===== config.mk =====
export PLATFORM = asap7
export DESIGN_NAME = traffic_corridor_ctrl_flat
export DESIGN_NICKNAME = d
export VERILOG_FILES = /design/src/rtl/traffic_corridor_ctrl_pkg.sv /design/src/rtl/traffic_corridor_ctrl_if.sv /design/src/rtl/traffic_corridor_ctrl_tick_gen.sv /design/src/rtl/traffic_corridor_ctrl.sv /design/src/flat_wrapper.sv
export SDC_FILE = /design/constraint.sdc
export NUM_CORES = 1
export LEC_CHECK = 0
export BUFFER_PORTS_ARGS = -buffer_cell BUFx2_ASAP7_75t_R
export CORE_AREA = 2.5 2.5 12.3 12.5
export CORNER = TC
export DETAILED_ROUTE_END_ITERATION = 16
export DIE_AREA = 0 0 14.8 15
export HOLD_SLACK_MARGIN = 10.0
export PLACE_DENSITY = 0.74
export SYNTH_ARGS = -nofsm -noshare
export SYNTH_HDL_FRONTEND = slang
export SYNTH_SLANG_ARGS = --single-unit

===== constraint.sdc =====
# times in ps, capacitances in fF
create_clock -name clk_50_mhz -period 380 [get_ports clk_50_mhz]
set_clock_uncertainty 5 [all_clocks]
set_input_delay 19 -clock clk_50_mhz [delete_from_list [all_inputs] [get_ports clk_50_mhz]]
set_output_delay 19 -clock clk_50_mhz [all_outputs]
set_load 0.5 [all_outputs]

===== src/rtl/traffic_corridor_ctrl_pkg.sv =====
// traffic_pkg: shared types and constants for the corridor controller.
// Holds phase encoding, lamp aspects, lamp indices and phase helpers.
package traffic_pkg;

    typedef enum logic [2:0] {
        ALLRED_N = 3'd0,
        NRTH_GRN = 3'd1,
        NRTH_YLW = 3'd2,
        ALLRED_W = 3'd3,
        WEST_GRN = 3'd4,
        WEST_YLW = 3'd5
    } state_t;

    // bit positions inside one {red,ylw,grn} lamp triple
    localparam int LAMP_GRN = 0;
    localparam int LAMP_YLW = 1;
    localparam int LAMP_RED = 2;

    localparam logic [2:0] RED = 3'(1 << LAMP_RED);
    localparam logic [2:0] YLW = 3'(1 << LAMP_YLW);
    localparam logic [2:0] GRN = 3'(1 << LAMP_GRN);

    // pedestrian direction index
    localparam int NDIR  = 2;
    localparam int DIR_N = 0;
    localparam int DIR_W = 1;

    function automatic state_t next_state(state_t s);
        state_t n;
        unique case (s)
            ALLRED_N: n = NRTH_GRN;
            NRTH_GRN: n = NRTH_YLW;
            NRTH_YLW: n = ALLRED_W;
            ALLRED_W: n = WEST_GRN;
            WEST_GRN: n = WEST_YLW;
            default:  n = ALLRED_N;
        endcase
        return n;
    endfunction

    // aspect shown on one approach; west mirrors north
    function automatic logic [2:0] aspect(state_t s, logic west);
        logic [2:0] a;
        a = RED;
        unique case (1'b1)
            (s == NRTH_GRN && !west),
            (s == WEST_GRN &&  west): a = GRN;
            (s == NRTH_YLW && !west),
            (s == WEST_YLW &&  west): a = YLW;
            default:                  a = RED;
        endcase
        return a;
    endfunction

endpackage


===== src/rtl/traffic_corridor_ctrl_if.sv =====
// Corridor lamp/button bundle between controller and its surroundings.
// master: controller side (buttons in, lamps and tick out); slave: peer.
interface traffic_corridor_ctrl_if #(
    parameter int NUM_INT = 2
);
    import traffic_pkg::*;

    logic                   nrth_ped_req;
    logic                   west_ped_req;
    logic [3*NUM_INT-1:0]   light_nrth;
    logic [3*NUM_INT-1:0]   light_west;
    logic [NUM_INT-1:0]     walk_nrth;
    logic [NUM_INT-1:0]     stop_nrth;
    logic [NUM_INT-1:0]     walk_west;
    logic [NUM_INT-1:0]     stop_west;
    logic                   tick_out;

    modport master (
        input  nrth_ped_req, west_ped_req,
        output light_nrth, light_west,
        output walk_nrth, stop_nrth,
        output walk_west, stop_west,
        output tick_out
    );

    modport slave (
        output nrth_ped_req, west_ped_req,
        input  light_nrth, light_west,
        input  walk_nrth, stop_nrth,
        input  walk_west, stop_west,
        input  tick_out
    );

endinterface


===== src/rtl/traffic_corridor_ctrl_tick_gen.sv =====
// tick_gen: divides clk by TICK_DIV and emits a one-cycle tick pulse.
// Ports: clk, rst_n (async low), tick (high while counter == TICK_DIV-1).
module tick_gen #(
    parameter int TICK_DIV = 50000000
) (
    input  logic clk,
    input  logic rst_n,
    output logic tick
);
    localparam int W = (TICK_DIV > 1) ? $clog2(TICK_DIV) : 1;
    localparam logic [W-1:0] LAST = W'(TICK_DIV - 1);

    logic [W-1:0] cnt;

    always_ff @(posedge clk or negedge rst_n) begin
        if (!rst_n) begin
            cnt <= '0;
        end else if (cnt == LAST) begin
            cnt <= '0;
        end else begin
            cnt <= cnt + 1'b1;
        end
    end

    assign tick = (cnt == LAST);

endmodule


===== src/rtl/traffic_corridor_ctrl.sv =====
// traffic_corridor_ctrl: one phase FSM driving NUM_INT identical intersections.
// Ports: clk_50_mhz, reset_n (async low), bus (master: buttons in, lamps out).
// Optional PED_FLASH_EN: stop lamp flashes during yellow after a served walk.
module traffic_corridor_ctrl
    import traffic_pkg::*;
#(
    parameter int NUM_INT      = 2,
    parameter int TICK_DIV     = 50000000,
    parameter int GRN_TICKS    = 20,
    parameter int YLW_TICKS    = 3,
    parameter int ALLRED_TICKS = 1,
    parameter int WALK_TICKS   = 10,
    parameter int CNT_W        = 8
) (
    input  logic                   clk_50_mhz,
    input  logic                   reset_n,
    traffic_corridor_ctrl_if.master bus
);

    logic               tick;
    state_t             state;
    state_t             nxt;
    logic [CNT_W-1:0]   phase_cnt;
    logic [CNT_W-1:0]   dur_m1;
    logic               adv;
    logic [2:0]         asp_n;
    logic [2:0]         asp_w;

    logic [NDIR-1:0]    req_in;
    logic [NDIR-1:0]    req_lat;
    logic [NDIR-1:0]    serve;
    logic [NDIR-1:0]    enter_g;
    logic [NDIR-1:0]    walk_act;
    logic [NDIR-1:0]    stop_lvl;
    logic [CNT_W-1:0]   wcnt [NDIR];

    tick_gen #(
        .TICK_DIV (TICK_DIV)
    ) u_tick (
        .clk   (clk_50_mhz),
        .rst_n (reset_n),
        .tick  (tick)
    );

    always_comb begin
        dur_m1 = CNT_W'(ALLRED_TICKS - 1);
        unique case (state)
            NRTH_GRN, WEST_GRN: dur_m1 = CNT_W'(GRN_TICKS - 1);
            NRTH_YLW, WEST_YLW: dur_m1 = CNT_W'(YLW_TICKS - 1);
            default:            dur_m1 = CNT_W'(ALLRED_TICKS - 1);
        endcase
    end

    assign nxt = next_state(state);
    assign adv = tick && (phase_cnt == dur_m1);

    // lamps are registered from the next state so they switch with it
    always_ff @(posedge clk_50_mhz or negedge reset_n) begin
        if (!reset_n) begin
            state     <= ALLRED_N;
            phase_cnt <= '0;
            asp_n     <= RED;
            asp_w     <= RED;
        end else if (adv) begin
            state     <= nxt;
            phase_cnt <= '0;
            asp_n     <= aspect(nxt, 1'b0);
            asp_w     <= aspect(nxt, 1'b1);
        end else if (tick) begin
            phase_cnt <= phase_cnt + 1'b1;
        end
    end

    assign req_in  = {bus.west_ped_req, bus.nrth_ped_req};
    // a press on the green-entry edge itself is served, not re-latched
    assign serve   = req_lat | req_in;
    assign enter_g = {adv && (nxt == WEST_GRN), adv && (nxt == NRTH_GRN)};

    always_ff @(posedge clk_50_mhz or negedge reset_n) begin
        if (!reset_n) begin
            req_lat  <= '0;
            walk_act <= '0;
            for (int d = 0; d < NDIR; d++) wcnt[d] <= '0;
        end else begin
            for (int d = 0; d < NDIR; d++) begin
                if (enter_g[d]) begin
                    walk_act[d] <= serve[d];
                    req_lat[d]  <= 1'b0;
                    wcnt[d]     <= '0;
                end else begin
                    if (req_in[d]) req_lat[d] <= 1'b1;
                    if (tick && walk_act[d]) begin
                        if (wcnt[d] == CNT_W'(WALK_TICKS - 1))
                            walk_act[d] <= 1'b0;
                        else
                            wcnt[d] <= wcnt[d] + 1'b1;
                    end
                end
            end
        end
    end

`ifdef PED_FLASH_EN
    logic [NDIR-1:0] served;
    logic [NDIR-1:0] flash;
    logic [NDIR-1:0] in_ylw;
    logic [NDIR-1:0] enter_y;

    assign in_ylw  = {state == WEST_YLW, state == NRTH_YLW};
    assign enter_y = {adv && (nxt == WEST_YLW), adv && (nxt == NRTH_YLW)};

    // served remembers whether this green gave a walk; flash is the
    // stop phase during the following yellow, starting lit
    always_ff @(posedge clk_50_mhz or negedge reset_n) begin
        if (!reset_n) begin
            served <= '0;
            flash  <= '1;
        end else begin
            for (int d = 0; d < NDIR; d++) begin
                if (enter_g[d]) served[d] <= serve[d];
                if (enter_y[d])
                    flash[d] <= 1'b1;
                else if (tick && in_ylw[d])
                    flash[d] <= ~flash[d];
            end
        end
    end

    assign stop_lvl = ~walk_act & (~(in_ylw & served) | flash);
`else
    assign stop_lvl = ~walk_act;
`endif

    for (genvar i = 0; i < NUM_INT; i++) begin : g_int
        assign bus.light_nrth[3*i +: 3] = asp_n;
        assign bus.light_west[3*i +: 3] = asp_w;
        assign bus.walk_nrth[i]         = walk_act[DIR_N];
        assign bus.stop_nrth[i]         = stop_lvl[DIR_N];
        assign bus.walk_west[i]         = walk_act[DIR_W];
        assign bus.stop_west[i]         = stop_lvl[DIR_W];
    end

    assign bus.tick_out = tick;

endmodule


===== src/flat_wrapper.sv =====
// flat-port wrapper written by rule: the top's interface ports become plain ports
module traffic_corridor_ctrl_flat import traffic_pkg::*;
#(
    parameter int NUM_INT      = 2,
    parameter int TICK_DIV     = 50000000,
    parameter int GRN_TICKS    = 20,
    parameter int YLW_TICKS    = 3,
    parameter int ALLRED_TICKS = 1,
    parameter int WALK_TICKS   = 10,
    parameter int CNT_W        = 8
)
  (clk_50_mhz, reset_n, bus_nrth_ped_req, bus_west_ped_req, bus_light_nrth, bus_light_west, bus_walk_nrth, bus_stop_nrth, bus_walk_west, bus_stop_west, bus_tick_out);
  traffic_corridor_ctrl_if #(.NUM_INT(NUM_INT)) bus_i ();
  input  logic clk_50_mhz;
  input  logic reset_n;
  input wire logic [$bits(bus_i.nrth_ped_req)-1:0] bus_nrth_ped_req;
  input wire logic [$bits(bus_i.west_ped_req)-1:0] bus_west_ped_req;
  output wire logic [$bits(bus_i.light_nrth)-1:0] bus_light_nrth;
  output wire logic [$bits(bus_i.light_west)-1:0] bus_light_west;
  output wire logic [$bits(bus_i.walk_nrth)-1:0] bus_walk_nrth;
  output wire logic [$bits(bus_i.stop_nrth)-1:0] bus_stop_nrth;
  output wire logic [$bits(bus_i.walk_west)-1:0] bus_walk_west;
  output wire logic [$bits(bus_i.stop_west)-1:0] bus_stop_west;
  output wire logic [$bits(bus_i.tick_out)-1:0] bus_tick_out;
  assign bus_i.nrth_ped_req = bus_nrth_ped_req;
  assign bus_i.west_ped_req = bus_west_ped_req;
  assign bus_light_nrth = bus_i.light_nrth;
  assign bus_light_west = bus_i.light_west;
  assign bus_walk_nrth = bus_i.walk_nrth;
  assign bus_stop_nrth = bus_i.stop_nrth;
  assign bus_walk_west = bus_i.walk_west;
  assign bus_stop_west = bus_i.stop_west;
  assign bus_tick_out = bus_i.tick_out;
  traffic_corridor_ctrl #(.NUM_INT(NUM_INT), .TICK_DIV(TICK_DIV), .GRN_TICKS(GRN_TICKS), .YLW_TICKS(YLW_TICKS), .ALLRED_TICKS(ALLRED_TICKS), .WALK_TICKS(WALK_TICKS), .CNT_W(CNT_W)) u_core (.clk_50_mhz(clk_50_mhz), .reset_n(reset_n), .bus(bus_i));
endmodule

* After elaboration in Yosys (flattened, before gate mapping)
Cells that the tools add are included.
** Storage, ports and cells
- Output and inout port bits :: 21
- Register bits :: 63
** Cells by class
- Eq/ne operators :: 15
- Mux-type cells :: 23
- Add/subtract/negate cells :: 4
- Reduce and logical (&&, ||, !) cells :: 19
- Bitwise logic cells :: 2
** Operator list (count)
- $mux 8 :: 8
- $add 26x1->26 const B :: 1
- $eq 26x26->1 const B :: 1
- $mux 26 :: 1
- $add 8x1->8 const B :: 3
- $eq 8x4->1 const B :: 2
- $pmux 3 s5 :: 1
- $reduce_bool 2->1 :: 7
- $eq 3x3->1 const B :: 4
- $pmux 3 s2 :: 2
- $mux 1 :: 10
- $pmux 5 s2 :: 1
- $eq 3x2->1 const B :: 3
- $eq 8x5->1 :: 1
- $reduce_and 2->1 :: 4
- $eq 3x1->1 const B :: 2
- $logic_and 1x1->1 :: 5
- $ne 2x1->1 const B :: 2
- $reduce_or 2->1 :: 2
- $logic_not 3->1 :: 1
- $not 2->2 :: 1
- $or 2x2->2 :: 1

* Longest topological paths before layout
Gate-level depths: netlist of the first run.
- Depth after elaboration :: 8
- Mapped depth :: 8
- Depth with buffers taken out :: 5

* By module
Synthesis of the first run repeated with hierarchy kept, for this count alone.
** Second synthesis, totals
- Cell total of the unflattened synthesis :: 330
- Area total of the unflattened synthesis :: 50.053 µm²
** Modules (own cells, without submodules)
- traffic_corridor_ctrl :: seq. area each 14.026 µm², cells each 204, area an instance 29.860 µm², instances 1
- tick_gen :: seq. area each 9.856 µm², cells each 126, area an instance 20.193 µm², instances 1

* Worst setup path before layout of the first run
Ideal clock, no wire load.
- Kind :: flip-flop to flip-flop
- From :: register u_core.u_tick.cnt[0]
- To :: register u_core.phase_cnt[7]
- Required time :: 356.1 ps
- Arrival :: 314.6 ps
- Slack :: 41.5 ps
- Stages on the path, launching flop included :: 8
- Clock period less this slack :: 338.5 ps
- Cells stage by stage :: DFFASRHQNx1 -> OR4x1 -> BUFx6f -> OR2x2 -> OR5x1 -> BUFx6f -> OR5x1 -> XOR2x2
** Between the ends
- Longest elaborated chain between the ends :: 3
- Elaborated cells on any way between the ends :: 4
- Those cells by class :: eq/ne: 1; mux: 1; reduce/logical: 2
** Ends and longest elaborated chain
- start, declared :: RTL line traffic_corridor_ctrl_tick_gen.sv:13 : logic [W-1:0] cnt;
- start signal, assigned :: RTL line traffic_corridor_ctrl_tick_gen.sv:21 : cnt <= cnt + 1'b1;
- $eq 26x26->1 * :: RTL line traffic_corridor_ctrl_tick_gen.sv:25 : assign tick = (cnt == LAST);
- $logic_and 1x1->1 :: RTL line traffic_corridor_ctrl.sv:55 : assign adv = tick && (phase_cnt == dur_m1);
- $mux 8 / $reduce_bool 2->1 (equally long branches)
- end signal, assigned :: RTL line traffic_corridor_ctrl.sv:70 : phase_cnt <= phase_cnt + 1'b1;
- end, declared :: RTL line traffic_corridor_ctrl.sv:23 : logic [CNT_W-1:0] phase_cnt;
Every way passes the cells marked *; elsewhere a longest branch is shown, timed or not.
A chain may end at the register's enable or synchronous reset.

* Worst setup path after layout of the first run
- From :: register u_core.u_tick.cnt[0]
- To :: output port bus_tick_out
** Between the ends
- Longest elaborated chain between the ends :: 1
** Ends and longest elaborated chain
- $eq 26x26->1 :: RTL line traffic_corridor_ctrl_tick_gen.sv:25
- end, declared :: RTL line flat_wrapper.sv:24 : output wire logic [$bits(bus_i.tick_out)-1:0] bus_tick_out;
No other way between the ends.

==> impl_metrics.csv, run 1 <==
group,metric,value,unit
routing,drt_wl_total,887,µm
timing,rsz0062_at_grt,"no",
worst_setup_path,end_kind,"primary output",
timing,tns,0,ps
timing,fin_ws,17.51,ps
timing,hold_ws,17.54,ps
cts,numCtsBuffers,9,
global_routing,grt_pass1_wl,1.476,mm
routing,ant_nets,0,
routing,drt-initial-drc-count,71,
worst_setup_path,crit_chain,"OR4x1 -> NOR2x1 -> AND5x1 -> BUFx3 -> BUFx2",
floorplan,die_area,222.0,µm²
min_path,holdPathEnd,"u_core.walk_act[0]",
floorplan,num_rows,36,
power,ir_worst_vdd,0.001437,V
place,place_hpwl,647.7,µm
worst_setup_path,regToRegSetupSlack,33,ps
timing,worst_pin_slew,116.4,ps
floorplan,initial_core_util,0.5418,
cts,h-tree-depth,3,
global_routing,gr-total-overflow,0,
logic_synthesis,ys_seq_elements,63,
routing,routedWlPerCell,1.722,µm
logic_synthesis,ys_seq_area_frac,0.4665,
logic_synthesis,synthesis.instances,346,
routing,drc,0,
routing,via_per_inst,6.544,
logic_synthesis,synth_area,51.19,µm²
finish,postLayoutCellArea,58.71,µm²
worst_setup_path,startpoint_type,"register",
logic_synthesis,yosysWarnings,1,
worst_setup_path,worst-path-max-fanout,6,
timing,max_freq,2759,MHz
routing,drtPass1Iterations,4,
floorplan,coreArea,94.48,µm²
worst_setup_path,slowest_stage,"DFFASRHQNx1",
routing,drt-m2-wl,350,µm
place,dp_cells,488,
floorplan,die_y,15,µm
place,gp_congestion,0.5398,
timing,fin_crit,362.5,ps
worst_setup_path,r2r-end,"u_core.wcnt[5]",
cts,cts_root_buf,"BUFx2",
floorplan,io_pins,25,
logic_synthesis,syn_area_per_cell,0.1479,µm²
finish,diodes,0,
timing,finalCritPeriodShare,0.9539,
cts,cts.sinks,63,
min_path,hp-start,"bus_nrth_ped_req",
cts,cts_max_path_buffers,2,
logic_synthesis,synth.distinct_cells,28,
cts,cts_setup_buffers,0,
place,dp_slack,42.11,ps
routing,via_count,3370,
worst_setup_path,arrival,338,ps
finish,fillCellCount,484,
worst_setup_path,r2r_cells,6,
power,leakagePower,46.90,nW
finish,layout-drive-gt1-share,0.3002,
job,cap_violations,0,
power,power_density,4205,mW/mm²
finish,nNetsFinal,442,
run_status,outcome,"finished clean",
worst_setup_path,path_class,"register to primary output",
global_routing,grt_pass1_vias,3112,
cts,cts_tree,"done",
finish,fin_util,0.6215,
routing,m3_length,450,µm
worst_setup_path,worst_ep_required_time,356,ps
timing,relSlewSlack,0.6362,
routing,wl_m4,66,µm
min_path,hold_class,"input port to register",
place,port_buffers,24,
timing,slew_viol_final,0,
finish,final-instance-count-excl-fill,515,
worst_setup_path,slowest_delay,82,ps
finish,syn_to_final_growth,14.70,%
min_path,holdPathStages,5,
global_routing,grt_usage,0.04992,
timing,finalHoldViolations,0,
place,place_area,56.48,µm²
global_routing,grt_max_degree,39,
cts,insertion_delay,64,ps
power,power.total,246.9,µW
timing,setup_viol,0,
floorplan,die_width,14.80,µm
finish,final_cell_mix,"63 x DFFASRHQNx1, 63 x TIEHIx1, 47 x BUFx2",
worst_setup_path,reg2reg_from,"u_core.u_tick.cnt[0]",
cts,path_clk_slew,35,ps
==> final cells by class <==
cell class              count  area (µm²)  area share
clock inverters             2      0.1458    0.002483
multi-input cells         224       23.47      0.3998
repair buffers             48       3.805     0.06481
tie cells                  63       2.756     0.04693
flip-flops and latches     63       23.88      0.4068
clock buffers              14       1.283     0.02185
well taps                  72       2.100     0.03576
inverters                  29       1.268     0.02160
==> per-layer routing <==
metal	up-vias	share of wire	global-route usage
M4	25	0.074	0.01277
M1	1306	-	-
M3	153	0.51	0.09979
M2	1886	0.39	0.1146
M6	0	0	0
M7	-	0	0
M5	0	0.023	0.01520
==> critical path, delay by kind of cell, from the launching register on <==
family        cells  cell delay (ps)
simple gates      3              138
flops             1               82
buf+inv           2               54
==> registers in the layout (all words and copies together) (netlist names) <==
name / count
u_core.asp_n: 3
u_core.asp_w: 3
u_core.phase_cnt: 8
u_core.req_lat: 2
u_core.state: 3
u_core.u_tick.cnt: 26
u_core.walk_act: 2
u_core.wcnt: 16
==> cell usage after synthesis (all sizes together) <==
cell | number | area (µm²)
AND2 | 15 | 1.312
AND3 | 23 | 2.012
AND4 | 10 | 1.021
AND5 | 8 | 0.9331
AO21 | 11 | 0.9623
AO31 | 1 | 0.2333
AOI21 | 9 | 1.050
AOI211 | 1 | 0.1750
BUF | 29 | 2.522
DFFASRHQN | 63 | 23.88
INV | 29 | 1.268
NAND2 | 10 | 0.8748
NAND3 | 2 | 0.3208
NOR2 | 9 | 0.7873
NOR3 | 1 | 0.1604
OA21 | 3 | 0.3062
OA211 | 7 | 0.8165
OAI21 | 29 | 3.383
OR2 | 24 | 2.100
OR3 | 25 | 2.187
OR4 | 13 | 1.327
OR5 | 4 | 0.4666
TIEHI | 1 | 0.04374
XNOR2 | 9 | 1.443
XOR2 | 10 | 1.604
==> worst max path at each step <==
stage / startpoint / slack [ps] / to
final: u_core.u_tick.cnt[0] / 18 / bus_tick_out
after CTS: u_core.u_tick.cnt[0] / 15 / bus_tick_out
after floorplan: u_core.u_tick.cnt[0] / 42 / u_core.phase_cnt[7]
after global placement: u_core.u_tick.cnt[0] / 48 / u_core.wcnt[5]
after global routing: u_core.u_tick.cnt[0] / 0.04 / bus_tick_out
after detailed placement: u_core.state[0] / 42 / u_core.wcnt[1]
==> power breakdown <==
part	internal [mW]	switching, mW
clock network	0.0553	0.0693
logic	0.00202	0.00896
registers	0.111	0.0000000000000000163
total	0.169	0.0782
==> kinds of logic after synthesis <==
family / after synthesis / share of synthesized area
buf+inv: 58 / 0.07405
simple gates: 144 / 0.2637
flops: 63 / 0.4665
other cells: 1 / 0.0008545
compound gates: 61 / 0.1353
xor+xnor: 19 / 0.05953
==> what timing repair did <==
| action | CTS | global route |
|---|---|---|
| endpoints found under the hold margin | 30 | 0 |
| hold buffers | 11 | 0 |
| resized for setup | 0 | 0 |
Power figures use the tool's default switching activity.
==> inputs of run 2 (changes only) <==
==> constraint.sdc (replaced) <==
# times in ps, capacitances in fF
create_clock -name clk_50_mhz -period 390 [get_ports clk_50_mhz]
set_clock_uncertainty 5 [all_clocks]
set_input_delay 19.5 -clock clk_50_mhz [delete_from_list [all_inputs] [get_ports clk_50_mhz]]
set_output_delay 19.5 -clock clk_50_mhz [all_outputs]
set_load 0.5 [all_outputs]
==> run 2 against run 1 <==
Hold slack got worse by 2.5 ps. Via count increased by 1.8%. Clock-buffer cell count is 2 lower. Largest cell class unchanged. Wire length up 2.6%. Final cell count is 0.19% lower. Utilization hardly changed. Critical path depth rose by 1. Combinational power is essentially flat. Non-clock buffer count down 1. Register-to-register slack got worse by 18 ps. Highest routed layer unchanged.
==> impl_metrics.csv, run 2 (same netlist as run 1, synthesis figures left out) <==
group,metric,value,unit
floorplan,initial_core_util,0.5418,
place,place_area,56.25,µm²
cts,cts_tree,"done",
routing,drc,0,
job,cap_violations,0,
run_status,outcome,"finished clean",
global_routing,grt_pass1_wl,1.510,mm
worst_setup_path,slowest_delay,80,ps
timing,finalCritPeriodShare,0.9613,
cts,cts.sinks,63,
timing,slew_viol_final,0,
global_routing,grt_max_degree,43,
global_routing,gr-total-overflow,0,
finish,fillCellCount,508,
cts,insertion_delay,64,ps
timing,tns,0,ps
routing,via_per_inst,6.673,
finish,largest_reg_flops,26,
floorplan,coreArea,94.48,µm²
power,seqPwrFrac,0.436,
power,leakagePower,46.65,nW
floorplan,die_width,14.80,µm
worst_setup_path,worst_ep_required_time,429,ps
routing,drt_wl_total,910,µm
finish,top_register,"u_core.u_tick.cnt",
worst_setup_path,regToRegSetupSlack,15,ps
timing,setup_viol,0,
timing,rsz0062_at_grt,"no",
timing,max_freq,2667,MHz
finish,syn_to_final_growth,14.61,%
floorplan,io_pins,25,
cts,numCtsBuffers,9,
worst_setup_path,slowest_stage,"DFFASRHQNx1",
routing,routedWlPerCell,1.770,µm
worst_setup_path,r2r-end,"u_core.wcnt[6]",
power,power_density,4241,mW/mm²
worst_setup_path,reg2reg_from,"u_core.u_tick.cnt[1]",
min_path,holdPathEnd,"u_core.walk_act[0]",
floorplan,num_rows,36,
finish,postLayoutCellArea,58.67,µm²
finish,diodes,0,
cts,path_clk_slew,37,ps
worst_setup_path,path_class,"register to register",
worst_setup_path,cp_top_family,"simple AND/OR/NAND/NOR gates",
finish,multi_input_area,23.47,µm²
timing,fin_ws,15.09,ps
finish,top_regs,"u_core.u_tick.cnt (26), u_core.wcnt (16), u_core.phase_cnt (8)",
power,pwr-share-comb,0.044,
worst_setup_path,cp_num_buf_inv,1,
timing,finalHoldViolations,0,
worst_setup_path,r2r_cells,6,
power,internal_power,167.6,µW
global_routing,grt_pass1_vias,3197,
power,power_switching,81.24,µW
place,place_hpwl,647.4,µm
timing,hold_ws,14.99,ps
cts,h-tree-depth,3,
finish,layout-drive-gt1-share,0.2986,
routing,drtPass1Iterations,2,
worst_setup_path,startpoint_type,"register",
floorplan,die_area,222.0,µm²
floorplan,die_y,15,µm
place,dp_slack,28.80,ps
min_path,hp-start,"bus_nrth_ped_req",
global_routing,grt_use_m3,0.1048,
finish,seq_area,23.88,µm²
power,sw_frac_of_total,0.3265,
global_routing,top_usage_layer,"M2",
power,ir_worst_vdd,0.001960,V
global_routing,grtUsagem4,0.01169,
min_path,hold_class,"input port to register",
timing,relSlewSlack,0.5081,
worst_setup_path,worst-path-max-fanout,42,
cts,cts_max_path_buffers,2,
cts,cts_resized,0,
finish,final_cell_mix,"63 x DFFASRHQNx1, 63 x TIEHIx1, 45 x BUFx2",
place,port_buffers,24,
power,clkPwrFrac,0.521,
timing,worst_pin_slew,157.4,ps
routing,drt-initial-drc-count,86,
worst_setup_path,crit_chain,"OR4x1 -> OR2x2 -> OR5x1 -> BUFx6f -> OAI21x1 -> AND3x1",
global_routing,grtUsagem2,0.1165,
worst_setup_path,arrival,414,ps
routing,via_count,3430,
power,power.total,248.8,µW
place,gp_congestion,0.5189,
routing,ant_nets,0,
cts,cts_root_buf,"BUFx2",
global_routing,grt_usage,0.05112,
timing,fin_crit,374.9,ps
min_path,holdPathStages,5,
worst_setup_path,end_kind,"register",
finish,nNetsFinal,441,
-- run 2: power groups by stage --
stage	sequential, mW	combinational (mW)	clock [mW]
after global routing	0.108	0.0120	0.138
final	0.108	0.0108	0.130
after CTS	0.108	0.0108	0.131
after detailed placement	0.112	0.00891	0
after global placement	0.112	0.00886	0
after floorplan	0.112	0.00438	0
-- run 2: per-layer routing --
layer	up-vias	wire, µm
M5	0	20
M1	1304	-
M2	1942	353
M3	159	475
M7	-	0
M4	25	60
M6	0	0
-- run 2: worst register-to-register path: stages, from the launching register on --
cell and delay [ps]:
DFFASRHQNx1 80, OR4x1 69, OR2x2 37, OR5x1 60, BUFx6f 44, OAI21x1 34, AND3x1 28
-- run 2: final cells by class --
class,instances,area share
Clock buffer,12,0.02112
Clock inverter,4,0.005219
Inverter,29,0.02162
Multi-Input combinational cell,224,0.4001
Sequential cell,63,0.4071
Tap cell,72,0.03579
Tie cell,63,0.04697
Timing Repair Buffer,47,0.06213
-- run 2: metrics by stage --
step,instances,util
3_3_place_gp,486,0.5954
6_report,514,0.6210
2_1_floorplan,408,-
5_1_grt,514,0.6210
4_1_cts,514,0.6210
3_5_place_dp,486,0.5954
-- run 2: what timing repair did --
| item | 4_1_cts | 5_1_grt |
|---|---|---|
| hold buffers | 12 | 0 |
| endpoints found under the hold margin | 42 | 0 |
| setup buffers | 0 | 0 |
-- run 2: worst max-delay path by stage --
stage | startpoint | to | slack [ps] | cells past startpoint
2_1_floorplan | u_core.u_tick.cnt[0] | u_core.phase_cnt[7] | 52 | 7
3_3_place_gp | u_core.u_tick.cnt[1] | u_core.wcnt[5] | 37 | 6
3_5_place_dp | u_core.u_tick.cnt[1] | u_core.wcnt[5] | 29 | 6
4_1_cts | u_core.u_tick.cnt[1] | bus_tick_out | 16 | 5
5_1_grt | u_core.u_tick.cnt[1] | bus_tick_out | 0.4 | 5
6_report | u_core.u_tick.cnt[1] | u_core.wcnt[6] | 15 | 6
==> inputs of run 3 (changes only) <==
--- a/config.mk
+++ b/config.mk
@@ -5,13 +5,13 @@
 export SDC_FILE = /design/constraint.sdc
 export NUM_CORES = 1
 export LEC_CHECK = 0
-export BUFFER_PORTS_ARGS = -buffer_cell BUFx2_ASAP7_75t_R
 export CORE_AREA = 2.5 2.5 12.3 12.5
 export CORNER = TC
 export DETAILED_ROUTE_END_ITERATION = 16
 export DIE_AREA = 0 0 14.8 15
+export DONT_BUFFER_PORTS = 1
 export HOLD_SLACK_MARGIN = 10.0
-export PLACE_DENSITY = 0.74
+export PLACE_DENSITY = 0.72
 export SYNTH_ARGS = -nofsm -noshare
 export SYNTH_HDL_FRONTEND = slang
 export SYNTH_SLANG_ARGS = --single-unit
==> run 3 against run 2 <==
Cell area decreased by 2.3%. Register-to-register slack improved by 13 ps. Clock-buffer cell count increased by 3. Global-route usage decreased by 0.37 points. Flip-flop and latch count unchanged. Wire length decreased by 6.3%. Critical endpoint is now u_core.wcnt[5]. Worst setup slack improved by 13 ps. Largest cell class unchanged. Maximum frequency increased by 3.7%. Sequential power about the same. Hold slack improved by 1.4 ps. Combinational power about the same. Utilization decreased by 1.5 points. Highest routed layer unchanged. Largest power group unchanged.
==> impl_metrics.csv, run 3 (same netlist as run 1, synthesis figures left out) <==
group,metric,value,unit
run_status,outcome,"finished clean",
timing,finalHoldViolations,0,
worst_setup_path,end_kind,"register",
timing,worst_pin_slew,119.7,ps
cts,h-tree-depth,3,
floorplan,coreArea,94.48,µm²
timing,slew_viol_final,0,
power,seqPwrFrac,0.427,
job,cap_violations,0,
worst_setup_path,path_class,"register to register",
worst_setup_path,arrival,401,ps
cts,cts.sinks,63,
worst_setup_path,crit_start,"u_core.u_tick.cnt[1]",
power,sw_frac_of_total,0.2992,
routing,via_per_inst,6.841,
finish,diodes,0,
worst_setup_path,r2r-end,"u_core.wcnt[5]",
global_routing,gr-total-overflow,0,
finish,final_cell_mix,"63 x DFFASRHQNx1, 63 x TIEHIx1, 29 x INVx1, 29 x OAI21x1, 25 x OR3x1",
floorplan,die_area,222.0,µm²
timing,hold_ws,16.36,ps
finish,syn_to_final_growth,11.93,%
timing,relSlewSlack,0.6258,
timing,fin_crit,361.4,ps
cts,path_clk_slew,35,ps
power,internal_power,178.1,µW
floorplan,io_pins,25,
power,pwr-share-comb,0.043,
global_routing,grt_max_degree,64,
routing,routedWlPerCell,1.737,µm
floorplan,die_y,15,µm
global_routing,grt_usage,0.04742,
finish,largest_reg_flops,26,
place,port_buffers,0,
worst_setup_path,reg2reg_from,"u_core.u_tick.cnt[1]",
routing,drc,0,
routing,ant_nets,0,
timing,tns,0,ps
power,power.total,254.2,µW
timing,max_freq,2767,MHz
cts,hold_buffers,13,
power,power_density,4437,mW/mm²
floorplan,initial_core_util,0.5418,
place,place_hpwl,602.6,µm
worst_setup_path,regToRegSetupSlack,29,ps
cts,cts_root_buf,"BUFx2",
routing,drt-initial-drc-count,79,
worst_setup_path,startpoint_type,"register",
worst_setup_path,worst_ep_required_time,430,ps
power,clkPwrFrac,0.531,
cts,cts_tree,"done",
cts,cts_setup_buffers,0,
routing,drtPass1Iterations,4,
place,gp_congestion,0.5449,
min_path,hold_class,"input port to async pin",
floorplan,num_rows,36,
floorplan,die_width,14.80,µm
cts,cts_max_path_buffers,2,
finish,nNetsFinal,418,
power,power_switching,76.08,µW
routing,via_count,3359,
global_routing,grt_pass1_vias,3107,
finish,layout-drive-gt1-share,0.2601,
routing,drt_wl_total,853,µm
finish,top_regs,"u_core.u_tick.cnt (26), u_core.wcnt (16), u_core.phase_cnt (8)",
power,leakagePower,44.28,nW
cts,numCtsBuffers,9,
cts,insertion_delay,63,ps
finish,top_register,"u_core.u_tick.cnt",
worst_setup_path,worst-path-max-fanout,28,
worst_setup_path,worstSetupEndpoint,"u_core.wcnt[5]",
global_routing,grt_pass1_wl,1.417,mm
timing,rsz0062_at_grt,"no",
timing,setup_viol,0,
timing,finalCritPeriodShare,0.9267,
power,ir_worst_vdd,0.002067,V
worst_setup_path,r2r_cells,6,
run 3: cell count changes in the layout (fill, tap and decap cells not counted), sizes merged:
cell  previous run  this run
BUF             59        39
INV             33        30
run 3: cell type report:
type	count	area, µm²
Clock inverter	1	0.08748
Timing Repair Buffer	24	2.172
Tap cell	72	2.100
Clock buffer	15	1.560
Sequential cell	63	23.88
Tie cell	63	2.756
Inverter	29	1.268
Fill cell	467	37.18
Multi-Input combinational cell	224	23.47
run 3: per-stage QoR:
step | utilization | std cells | setup WS, ps | instance area (µm²)
after CTS | 0.6065 | 491 | 28.17 | 57.30
after detailed placement | 0.5769 | 462 | 38.90 | 54.50
after global placement | 0.5769 | 462 | 43.53 | 54.50
final | 0.6065 | 491 | 28.58 | 57.30
after global routing | 0.6065 | 491 | 15.69 | 57.30
after floorplan | - | 408 | 51.51 | 53.90
run 3: how the worst min path moves through the flow:
stage          cells past startpoint  slack (ps)                  to              from
4_1_cts                            5          19  u_core.walk_act[1]  bus_west_ped_req
5_1_grt                            5          15   u_core.req_lat[0]  bus_nrth_ped_req
3_3_place_gp                       0          -5     u_core.asp_n[0]           reset_n
6_report                           5          16      u_core.wcnt[8]           reset_n
3_5_place_dp                       0          -5     u_core.asp_n[0]           reset_n
2_1_floorplan                      0         -12     u_core.asp_n[2]           reset_n
run 3: metal layers:
layer,global-route usage,vias to the layer above,routed length (µm)
M7,0,-,0
M6,0,0,0
M5,0.01467,0,21
M4,0.01547,38,67
M3,0.09593,147,438
M2,0.1043,1916,325
M1,-,1258,-
run 3: critical path, cell delays in order, from the launching register on:
cell and delay [ps]:
DFFASRHQNx1 78, OR4x1 52, OR2x2 30, OR5x1 76, BUFx6f 45, OAI21x1 19, OA211x2 29
run 3: power groups by stage:
| stage | registers [mW] | clock network (mW) | logic, mW |
|---|---|---|---|
| 3_5_place_dp | 0.112 | 0 | 0.00438 |
| 6_report | 0.108 | 0.135 | 0.0108 |
| 4_1_cts | 0.108 | 0.136 | 0.0106 |
| 3_3_place_gp | 0.112 | 0 | 0.00438 |
| 2_1_floorplan | 0.112 | 0 | 0.00438 |
| 5_1_grt | 0.108 | 0.143 | 0.0118 |
